$ cat config.mk
export PLATFORM = ihp-sg13g2
export DESIGN_NAME = button_event_decoder
export DESIGN_NICKNAME = d
export VERILOG_FILES = /design/src/rtl/button_event_decoder.sv
export SDC_FILE = /design/constraint.sdc
export NUM_CORES = 1
export LEC_CHECK = 0
export BUFFER_PORTS_ARGS = -buffer_cell sg13g2_buf_2
export CAP_MARGIN = 20
export CORE_MARGIN = 20
export CORE_UTILIZATION = 60
export DETAILED_ROUTE_END_ITERATION = 10
export PLACE_DENSITY = 0.83
export SLEW_MARGIN = 20
export SYNTH_ARGS = -nofsm -noshare
export SYNTH_HDL_FRONTEND = slang
export SYNTH_SLANG_ARGS = --single-unit
$ cat constraint.sdc
create_clock -name i_clk -period 2 [get_ports i_clk]
set_input_delay 0.1 -clock i_clk [delete_from_list [all_inputs] [get_ports i_clk]]
set_output_delay 0.1 -clock i_clk [all_outputs]
set_load 0.005 [all_outputs]
$ cat src/rtl/button_event_decoder.sv
// button_event_decoder: turns a debounced push-button level into press/release
// pulses, a long-press pulse, auto-repeat pulses, a held level and a wrapping
// 8-bit press count. All outputs are registered.
// Optional feature: define DOUBLE_CLICK_EN to build the double-click window;
// without it o_dclick is constant 0 and no window logic exists.
module button_event_decoder #(
  parameter int LONG_CYCLES   = 25_000_000,
  parameter int REPEAT_CYCLES = 5_000_000,
  parameter int DCLICK_CYCLES = 12_500_000,
  parameter int CNT_W         = 25
) (
  input  logic       i_clk,
  input  logic       i_rst_n,
  input  logic       i_clean_in,
  output logic       o_press,
  output logic       o_rel_pulse,
  output logic       o_long_press,
  output logic       o_repeat_pulse,
  output logic       o_held,
  output logic [7:0] o_press_count,
  output logic       o_dclick
);

  typedef enum logic [1:0] {
    ST_IDLE = 2'd0,
    ST_HELD = 2'd1,
    ST_LONG = 2'd2
  } state_t;

  // Terminal counts: the counter restarts at 0 on the entry edge, so the event
  // edge is the one where the counter already shows CYCLES-1.
  localparam logic [CNT_W-1:0] LONG_LAST   = CNT_W'(LONG_CYCLES - 1);
  localparam logic [CNT_W-1:0] REPEAT_LAST = CNT_W'(REPEAT_CYCLES - 1);
  localparam longint           CNT_SPAN    = longint'(1) << CNT_W;

  // Reject configurations the hold/window counter cannot represent.
  if (LONG_CYCLES < 2 || REPEAT_CYCLES < 1 || DCLICK_CYCLES < 1 ||
      longint'(LONG_CYCLES) > CNT_SPAN || longint'(REPEAT_CYCLES) > CNT_SPAN ||
      longint'(DCLICK_CYCLES) > CNT_SPAN) begin : g_bad_cfg
    $error("button_event_decoder: invalid cycle parameters for CNT_W");
  end

  state_t           r_state;
  state_t           w_state_nxt;
  logic [CNT_W-1:0] r_cnt;
  logic [CNT_W-1:0] w_cnt_nxt;
  logic             r_prev;
  logic             w_rise;
  logic             w_press_nxt;
  logic             w_rel_nxt;
  logic             w_long_nxt;
  logic             w_rep_nxt;
  logic             w_held_nxt;
  logic             w_dclick_nxt;
  logic             r_press;
  logic             r_rel;
  logic             r_long;
  logic             r_rep;
  logic             r_held;
  logic             r_dclick;
  logic [7:0]       r_press_count;

  assign w_rise = i_clean_in & ~r_prev;

  // Next-state and next-pulse decode; a release always beats long/repeat events.
  always_comb begin
    w_state_nxt = r_state;
    w_cnt_nxt   = r_cnt;
    w_press_nxt = 1'b0;
    w_rel_nxt   = 1'b0;
    w_long_nxt  = 1'b0;
    w_rep_nxt   = 1'b0;
    case (r_state)
      ST_IDLE: begin
        if (w_rise) begin
          w_state_nxt = ST_HELD;
          w_press_nxt = 1'b1;
        end else begin
          w_state_nxt = ST_IDLE;
        end
        w_cnt_nxt = '0;
      end
      ST_HELD: begin
        if (!i_clean_in) begin
          w_state_nxt = ST_IDLE;
          w_rel_nxt   = 1'b1;
          w_cnt_nxt   = '0;
        end else if (r_cnt == LONG_LAST) begin
          w_state_nxt = ST_LONG;
          w_long_nxt  = 1'b1;
          w_cnt_nxt   = '0;
        end else begin
          w_cnt_nxt = r_cnt + CNT_W'(1);
        end
      end
      ST_LONG: begin
        if (!i_clean_in) begin
          w_state_nxt = ST_IDLE;
          w_rel_nxt   = 1'b1;
          w_cnt_nxt   = '0;
        end else if (r_cnt == REPEAT_LAST) begin
          w_rep_nxt = 1'b1;
          w_cnt_nxt = '0;
        end else begin
          w_cnt_nxt = r_cnt + CNT_W'(1);
        end
      end
      default: begin
        w_state_nxt = ST_IDLE;
        w_cnt_nxt   = '0;
      end
    endcase
    w_held_nxt = (w_state_nxt != ST_IDLE);
  end

`ifdef DOUBLE_CLICK_EN
  localparam logic [CNT_W-1:0] DCLICK_LAST = CNT_W'(DCLICK_CYCLES - 1);

  logic             r_win_open;
  logic [CNT_W-1:0] r_win_cnt;
  logic             w_win_open_nxt;
  logic [CNT_W-1:0] w_win_cnt_nxt;

  // Double-click window: opened by a release, consumed by the next press, closed on expiry.
  always_comb begin
    w_dclick_nxt   = 1'b0;
    w_win_open_nxt = r_win_open;
    w_win_cnt_nxt  = r_win_cnt;
    if (w_rel_nxt) begin
      w_win_open_nxt = 1'b1;
      w_win_cnt_nxt  = '0;
    end else if (w_press_nxt) begin
      w_dclick_nxt   = r_win_open;
      w_win_open_nxt = 1'b0;
      w_win_cnt_nxt  = '0;
    end else if (r_win_open) begin
      if (r_win_cnt == DCLICK_LAST) begin
        w_win_open_nxt = 1'b0;
        w_win_cnt_nxt  = '0;
      end else begin
        w_win_cnt_nxt = r_win_cnt + CNT_W'(1);
      end
    end else begin
      w_win_cnt_nxt = '0;
    end
  end

  // Window registers.
  always_ff @(posedge i_clk or negedge i_rst_n) begin
    if (!i_rst_n) begin
      r_win_open <= 1'b0;
      r_win_cnt  <= '0;
    end else begin
      r_win_open <= w_win_open_nxt;
      r_win_cnt  <= w_win_cnt_nxt;
    end
  end
`else
  assign w_dclick_nxt = 1'b0;
`endif

  // FSM state and hold counter.
  always_ff @(posedge i_clk or negedge i_rst_n) begin
    if (!i_rst_n) begin
      r_state <= ST_IDLE;
      r_cnt   <= '0;
      r_prev  <= 1'b0;
    end else begin
      r_state <= w_state_nxt;
      r_cnt   <= w_cnt_nxt;
      r_prev  <= i_clean_in;
    end
  end

  // Registered outputs and the wrapping press counter.
  always_ff @(posedge i_clk or negedge i_rst_n) begin
    if (!i_rst_n) begin
      r_press       <= 1'b0;
      r_rel         <= 1'b0;
      r_long        <= 1'b0;
      r_rep         <= 1'b0;
      r_held        <= 1'b0;
      r_dclick      <= 1'b0;
      r_press_count <= 8'd0;
    end else begin
      r_press  <= w_press_nxt;
      r_rel    <= w_rel_nxt;
      r_long   <= w_long_nxt;
      r_rep    <= w_rep_nxt;
      r_held   <= w_held_nxt;
      r_dclick <= w_dclick_nxt;
      if (w_press_nxt) begin
        r_press_count <= r_press_count + 8'd1;
      end else begin
        r_press_count <= r_press_count;
      end
    end
  end

  assign o_press        = r_press;
  assign o_rel_pulse    = r_rel;
  assign o_long_press   = r_long;
  assign o_repeat_pulse = r_rep;
  assign o_held         = r_held;
  assign o_dclick       = r_dclick;
  assign o_press_count  = r_press_count;

endmodule
==> flow_summary.toml, run 1 <==
[routing]
wl_per_cell_um = 24.5
dr.first_iter.drc_count = 72
firstDrtPassIters = 4
wl_metal4_um = 136
drc = 0
vias = 1421
route.metal3.wl_um = 2140
via_per_inst = 6.37
wirelength_um = 5450
ant_nets = 0
metal2Wirelength_um = 3170

[status]
status = "complete, no violations"

[yosys]
synthDominantCellAreaShare = 0.579
synth_cell_type_count = 26
yosysWarnings = 1
muxShareOfSynthArea = 0
yosysTopAreaCell = "dfrbpq_1"
avgSynthCellArea_um2 = 18.8
postSynthCellCount = 185
synth_comb_area_leader = "simple AND/OR/NAND/NOR gates"
ys_seq_elements = 41
synth_flop_cell = "dfrbpq_1"
synth_nets = 188
synth_xor_area_frac = 0.126
syn-cell-area_um2 = 3470
synth_area_leaders = "dfrbpq_1 58%, xnor2_1 7.1%, nor2_1 5.9%, xor2_1 5.4%, nand4_1 4.1%"
synth_simple_gate_area_frac = 0.253
yosysSeqAreaShare = 0.579
synth-compound-area-share = 0.0261

[clock_network]
clock_sinks = 41
cts_setup_buffers = 0
clockRootBuffer = "buf_4"
cts_tree = "built"
path_clk_slew_ns = 0.04
clkLatencyLatePin_ns = 0.23
clock_path_buffers = 2
htreeDepth = 3
cts_buffers = 9
ctsResizeCount = 0

[critical_path]
path_class = "flip-flop to flip-flop"
start_kind = "flip-flop"
required_ns = 2.10
crit_path_end_kind = "flip-flop"
cp_max_fo = 6
cp.arrival_ns = 1.75

[power_and_ir_drop]
max-vdd-ir-drop_v = 0.00575
leakagePower_uw = 0.117
powerDensity_nw_per_um2 = 442

[sta]
fmax_ghz = 0.605
tightest_slew_ns = 0.501
slew_violations = 0
skew_ns = 0.00400
hold_viol = 0
grt_setup_unrepaired = "no"
slew-limit-headroom = 0.800
period_needed_ns = 1.65
final-setup-viol-count = 0
drv_fanout = 0
tns_ns = 0
period_share = 0.826

[cells_and_area]
layout_commonest_cell = "dfrbpq_1"
diodes = 0
final-instance-count-excl-fill = 223
drive_gt1_frac = 0.121
synthToLayoutAreaGrowth_pct = 10.5
layout_common_cells = "41 x dfrbpq_1, 28 x nor2_1, 17 x xnor2_1"
fin_nets = 221

[global_route]
grt_pass1_vias = 1434
grt_util_metal2 = 0.160
grt_start_max_net_pins = 9
grtUsagemetal4 = 0
grt-ovfl-total = 0
antenna_found_initial = 0
grt_pass1_wl_um = 8990
grt_use_total = 0.0598
busiest_layer = "Metal2"
grt_util_metal3 = 0.0880

[die]
die_w_um = 116
taps = 0
fp.dieH_um = 116
die_area_um2 = 13500
start_util = 0.637
rows = 19
core_um2 = 5450
io-pin-count = 17

[placed_design]
place.gp.congestion = 0.484
portBuffers = 15
place_hpwl_um = 4190
dp.cells = 206

[flow_run]
cap_violations = 0

[worst_hold_path]
hold_class = "input port to asynchronous set/reset pin"
area by class of cell:
class / instances / area (µm²)
Clock buffer: 9 / 131
Timing Repair Buffer: 25 / 218
Clock inverter: 7 / 38.1
Multi-Input combinational cell: 135 / 1400
Fill cell: 252 / 1610
Tie cell: 1 / 7.26
Inverter: 5 / 27.2
Sequential cell: 41 / 2010
sequential cells by signal, indices dropped and copies added, names as in the netlist:
signal	flops
r_prev	1
o_press	1
o_rel_pulse	1
o_long_press	1
o_repeat_pulse	1
r_state	2
o_held	1
r_cnt	25
o_press_count	8
power by group:
group / switching [µW] / internal (µW)
clock network: 187 / 176
logic: 53.3 / 56.8
registers: 35.8 / 1190
cells in the mapped netlist (2+ instances only):
master,count
nand4_1,13
nor2b_1,4
nor2_1,28
xnor2_1,17
a21oi_1,4
nor4_1,7
nor4_2,2
o21ai_1,2
nand2b_1,5
a21o_1,2
and2_1,4
dfrbpq_1,41
nand2_1,15
inv_1,5
nand3_1,5
or2_1,2
xor2_1,13
buf_1,2
nor3_1,7
through the flow:
step                      setup WS (ns)   util  instance area [µm²]  power, µW  hold WS (ns)
after floorplan                   0.764      -                 3470       1270         0.132
after global placement            0.531  0.670                 3650       1340         0.218
after detailed placement          0.356  0.670                 3650       1350         0.223
after CTS                         0.370  0.704                 3830       1700        0.0818
after global routing              0.198  0.704                 3830       1750        0.0671
final                             0.348  0.704                 3830       1690        0.0838
cells by family after synthesis:
group           Yosys count
xor+xnor                 30
buf+inv                   8
simple gates             96
compound gates            9
other cells               1
flops                    41
critical path, stage by stage, from the launching register on:
cell      delay (ns)
dfrbpq_1        0.23
nand4_1         0.32
nor3_2          0.22
nand4_1         0.32
a22oi_1         0.34
nor2_1          0.10
metal layers:
layer   part of all wire  vias to the layer above
Metal1                 -                      730
Metal2              0.58                      655
Metal4             0.025                        3
Metal5            0.0017                        -
Metal3              0.39                       33
what timing repair did:
action                     CTS  global route
hold buffers                 1             0
setup endpoints to repair    0             0
hold endpoints to repair     1             0
path summary, 6_finish.rpt:
check                                                to  cells after the start                    startpoint  slack, ns
min in group i_clk         o_press_count[7]$_DFFE_PN0P_                      1  o_press_count[7]$_DFFE_PN0P_       0.28
max reg2reg                         r_cnt[19]$_DFF_PN0_                      5            r_cnt[0]$_DFF_PN0_       0.35
min                                  r_cnt[6]$_DFF_PN0_                      1                       i_rst_n       0.08
max                                 r_cnt[19]$_DFF_PN0_                      5            r_cnt[0]$_DFF_PN0_       0.35
min reg2reg                o_press_count[7]$_DFFE_PN0P_                      1  o_press_count[7]$_DFFE_PN0P_       0.28
max in group asynchronous            r_cnt[2]$_DFF_PN0_                      3                       i_rst_n       1.45
(Power assumes the default switching activity.)
==> inputs of run 2 (changes only) <==
- CORE_UTILIZATION: 60 -> 58
- PLACE_DENSITY: 0.83 -> 0.81
- clock period: 2 -> 1.6 ns (I/O delays scaled with it)
==> flow_summary.toml, run 2 (same netlist as run 1, synthesis figures left out) <==
[status]
status = "complete, no violations"

[clock_network]
clkLatencyLatePin_ns = 0.22
cts_tree = "built"
clockRootBuffer = "buf_4"
ctsResizeCount = 0
clock_path_buffers = 2
cts_buffers = 9
path_clk_slew_ns = 0.04
cts_hold_buffers = 1
htreeDepth = 3
cts_setup_buffers = 0
clock_sinks = 41

[cells_and_area]
diodes = 0
layout_commonest_cell = "dfrbpq_1"
regMostFlops = "r_cnt"
layout_common_cells = "41 x dfrbpq_1, 28 x nor2_1, 17 x xnor2_1"
fill_cells = 256
synthToLayoutAreaGrowth_pct = 11.1
drive_gt1_frac = 0.124
largest_reg_flops = 25
fin_nets = 224
stdcell_area_um2 = 3860

[die]
die_area_um2 = 13800
fp.dieH_um = 117
io-pin-count = 17
taps = 0
die_w_um = 117
core_um2 = 5520
start_util = 0.629
rows = 19

[sta]
period_needed_ns = 1.45
skew_ns = 0.00587
slew_violations = 0
tightest_slew_ns = 0.408
slew-limit-headroom = 0.837
final-setup-viol-count = 0
drv_fanout = 0
grt_setup_unrepaired = "no"
hold_viol = 0
fmax_ghz = 0.691
tns_ns = 0
period_share = 0.904

[routing]
wl_per_cell_um = 23.9
dr.first_iter.drc_count = 82
ant_nets = 0
drc = 0
via_per_inst = 6.19
vias = 1399
firstDrtPassIters = 4
wirelength_um = 5400

[critical_path]
r2r-start = "r_cnt[6]$_DFF_PN0_"
crit_path_end_kind = "flip-flop"
r2r_cells = 6
crit_path_cell_trace = "nand4_1 > nor4_2 > buf_1 > nand3_1 > nor3_1 > a21o_1"
r2r_end = "r_cnt[23]$_DFF_PN0_"
path_class = "flip-flop to flip-flop"
cp.arrival_ns = 1.55
r2r_slack_ns = 0.15
cp_max_fo = 6
crit_start = "r_cnt[6]$_DFF_PN0_"
worst_path_max_delay_cell = "nor4_2"
required_ns = 1.70
slowest_delay_ns = 0.31
start_kind = "flip-flop"

[global_route]
grt_use_total = 0.0580
grt_pass1_vias = 1419
grt-ovfl-total = 0
grt_pass1_wl_um = 8920
grt_start_max_net_pins = 9
antenna_found_initial = 0

[power_and_ir_drop]
switching_share = 0.167
p_clk_frac = 0.214
power.switching_uw = 355
leakagePower_uw = 0.122
pwr-share-comb = 0.067
powerDensity_nw_per_um2 = 552
p_int_uw = 1770
max-vdd-ir-drop_v = 0.00222
sequentialPowerShare = 0.719

[worst_hold_path]
hold_class = "input port to asynchronous set/reset pin"

[placed_design]
place_hpwl_um = 4110
placed_area_um2 = 3670
portBuffers = 15
place.gp.congestion = 0.484

[flow_run]
cap_violations = 0
## run 2: cell count changes in the layout (fill, tap and decap cells not counted)
cell,previous run,this run
buf_2,15,16
buf_1,9,11
## run 2: area by class of cell
type	instances	area [µm²]	share of cell area
sequential	41	2010	0.521
multi-input combinational	135	1400	0.364
timing repair buffer	28	241	0.0626
clock buffer	9	131	0.0339
clock inverter	7	38.1	0.00988
inverter	5	27.2	0.00706
tie	1	7.26	0.00188
## run 2: metal layers
layer / GRT usage / routed length (µm) / share of wire
Metal2: 0.147 / 2960 / 0.55
Metal4: 0 / 115 / 0.021
Metal5: 0 / 0 / 0
Metal3: 0.0923 / 2320 / 0.43
## run 2: power by group through the flow
stage | logic (µW) | registers (µW) | clock network (µW)
final | 142 | 1530 | 455
after global routing | 156 | 1530 | 501
after CTS | 145 | 1530 | 467
after detailed placement | 143 | 1550 | 0
after global placement | 136 | 1540 | 0
after floorplan | 53.1 | 1540 | 0
## run 2: per-stage QoR
stage	hold slack, ns	setup WS (ns)	std cells	total power [µW]	utilization
floorplan	0.112	0.364	185	1590	-
finish	0.102	0.154	226	2130	0.699
detailed placement	0.200	0.201	209	1690	0.665
global route	0.0875	0.0396	226	2190	0.699
global placement	0.200	0.223	209	1670	0.665
CTS	0.0957	0.180	226	2140	0.699
## run 2: worst max path at each step
stage | to | slack [ns] | depth (start not counted)
floorplan | r_cnt[21]$_DFF_PN0_ | 0.36 | 5
global placement | r_cnt[23]$_DFF_PN0_ | 0.22 | 6
detailed placement | r_cnt[23]$_DFF_PN0_ | 0.20 | 6
CTS | r_cnt[23]$_DFF_PN0_ | 0.18 | 6
global route | r_cnt[23]$_DFF_PN0_ | 0.04 | 6
finish | r_cnt[23]$_DFF_PN0_ | 0.15 | 6
## run 2: worst max-delay path: cells and delay by family (launching register included)
kind | cells | cell delay [ns]
DFF | 1 | 0.24
buffers and inverters | 1 | 0.20
AOI/OAI and AO/OA | 1 | 0.10
and+or+nand+nor | 4 | 0.79
==> inputs of run 3 (changes only) <==
- CORE_UTILIZATION: 58 -> 52
- PLACE_DENSITY: 0.81 -> 0.76
- clock period: 1.6 -> 1.2 ns (I/O delays scaled with it)
==> flow_summary.toml, run 3 (same netlist as run 1, synthesis figures left out) <==
[routing]
vias = 1525
drc = 0
via_per_inst = 6.05
wl_per_cell_um = 23.1
firstDrtPassIters = 4
wl_metal4_um = 197
metal2Wirelength_um = 3300
ant_nets = 0
dr.first_iter.drc_count = 112
top_layer = "Metal5"
route.metal3.wl_um = 2310
wirelength_um = 5810

[die]
core_um2 = 6130
rows = 20
die_area_um2 = 14800
fp.dieH_um = 122
taps = 0
start_util = 0.566
die_w_um = 122
io-pin-count = 17

[placed_design]
place_hpwl_um = 4260
place.gp.congestion = 0.470
portBuffers = 15
pre_cts_slack_ns = -0.0601

[sta]
drv_fanout = 0
slew_violations = 0
skew_ns = 0.00738
finalWorstSetupSlack_ns = -0.0324
final-setup-viol-count = 10
period_needed_ns = 1.23
tightest_slew_ns = 0.331
fmax_ghz = 0.811
period_share = 1.03
hold_viol = 0
whs_ns = 0.0546
grt_setup_unrepaired = "yes"
slew-limit-headroom = 0.868

[clock_network]
cts_buffers = 9
clkLatencyLatePin_ns = 0.23
clockRootBuffer = "buf_4"
path_clk_slew_ns = 0.05
cts_tree = "built"
clock_sinks = 41
htreeDepth = 3
clock_path_buffers = 2

[critical_path]
required_ns = 1.31
crit_path_end_kind = "flip-flop"
r2r-start = "r_cnt[13]$_DFF_PN0_"
path_class = "flip-flop to flip-flop"
cp_max_fo = 5
cp.arrival_ns = 1.34
r2r_cells = 6
endpoint = "r_state[1]$_DFF_PN0_"
start_kind = "flip-flop"
r2r_slack_ns = -0.03
r2r_end = "r_state[1]$_DFF_PN0_"
crit_start = "r_cnt[13]$_DFF_PN0_"

[cells_and_area]
diodes = 0
layout_commonest_cell = "buf_1"
synthToLayoutAreaGrowth_pct = 19.4
fin_nets = 250
largest_reg_flops = 25
fill_cells = 277
regMostFlops = "r_cnt"
post-route-util = 0.675
drive_gt1_frac = 0.214
layout_common_cells = "32 x buf_1, 31 x dfrbpq_1, 22 x nor2_1"

[power_and_ir_drop]
powerDensity_nw_per_um2 = 685
leakagePower_uw = 0.148
max-vdd-ir-drop_v = 0.00813

[global_route]
grt_pass1_vias = 1507
antenna_found_initial = 0
grt_use_total = 0.0573
grt-ovfl-total = 0
grt_start_max_net_pins = 9
grt_pass1_wl_um = 9260

[flow_run]
cap_violations = 0

[worst_hold_path]
hold_class = "input port to asynchronous set/reset pin"

[status]
violations = "setup timing"
status = "finished with violations"
## run 3: how the worst min path moves through the flow
stage	startpoint	to	slack [ns]	cells past startpoint
4_1_cts	i_rst_n	o_repeat_pulse$_DFF_PN0_	0.05	1
3_3_place_gp	i_clean_in	r_prev$_DFF_PN0_	0.18	1
2_1_floorplan	i_clean_in	r_prev$_DFF_PN0_	0.09	0
5_1_grt	i_rst_n	o_repeat_pulse$_DFF_PN0_	0.04	1
6_report	i_rst_n	o_repeat_pulse$_DFF_PN0_	0.05	1
3_5_place_dp	i_clean_in	r_prev$_DFF_PN0_	0.18	1
## run 3: per-layer routing
layer | vias to the layer above | track usage
Metal3 | 50 | 0.0824
Metal5 | - | 0
Metal1 | 794 | -
Metal2 | 679 | 0.156
Metal4 | 2 | 0.000326
## run 3: cell type report
class	instances	area (µm²)	share of cell area
repair buffers	54	450	0.109
multi-input cells	135	1460	0.353
clock buffers	9	131	0.0316
inverters	5	27.2	0.00657
flip-flops and latches	41	2030	0.489
tie cells	1	7.26	0.00175
clock inverters	7	38.1	0.00920
## run 3: worst max-delay path, stage by stage, from the launching register on
cell and delay (ns):
dfrbpq_1 0.24, nand4_1 0.17, nor4_2 0.15, nand4_1 0.20
buf_2 0.14, o21ai_1 0.11, and2_1 0.11
## run 3: power by group
| group | total, µW | switching (µW) | internal [µW] |
|---|---|---|---|
| clock | 602 | 309 | 293 |
| combinational | 197 | 97.0 | 100 |
| sequential | 2040 | 57.6 | 1980 |
## run 3: metrics by stage
step                setup TNS [ns]  power, µW  area (µm²)  cells
global placement                 0       2240        3810    225
finish                     -0.0875       2830        4140    252
CTS                      -0.000903       2850        4070    249
detailed placement          -0.183       2250        3810    225
global route                 -1.56       2930        4140    252
floorplan                        0       2120        3480    185
## run 3: what timing repair did
action | CTS | global route
cloned | 0 | 0
pin swaps | 7 | 15
resized for setup | 7 | 13
hold buffers | 1 | 0
endpoints found under the setup margin | 11 | 19
endpoints found under the hold margin | 2 | 0
setup buffers | 7 | 4
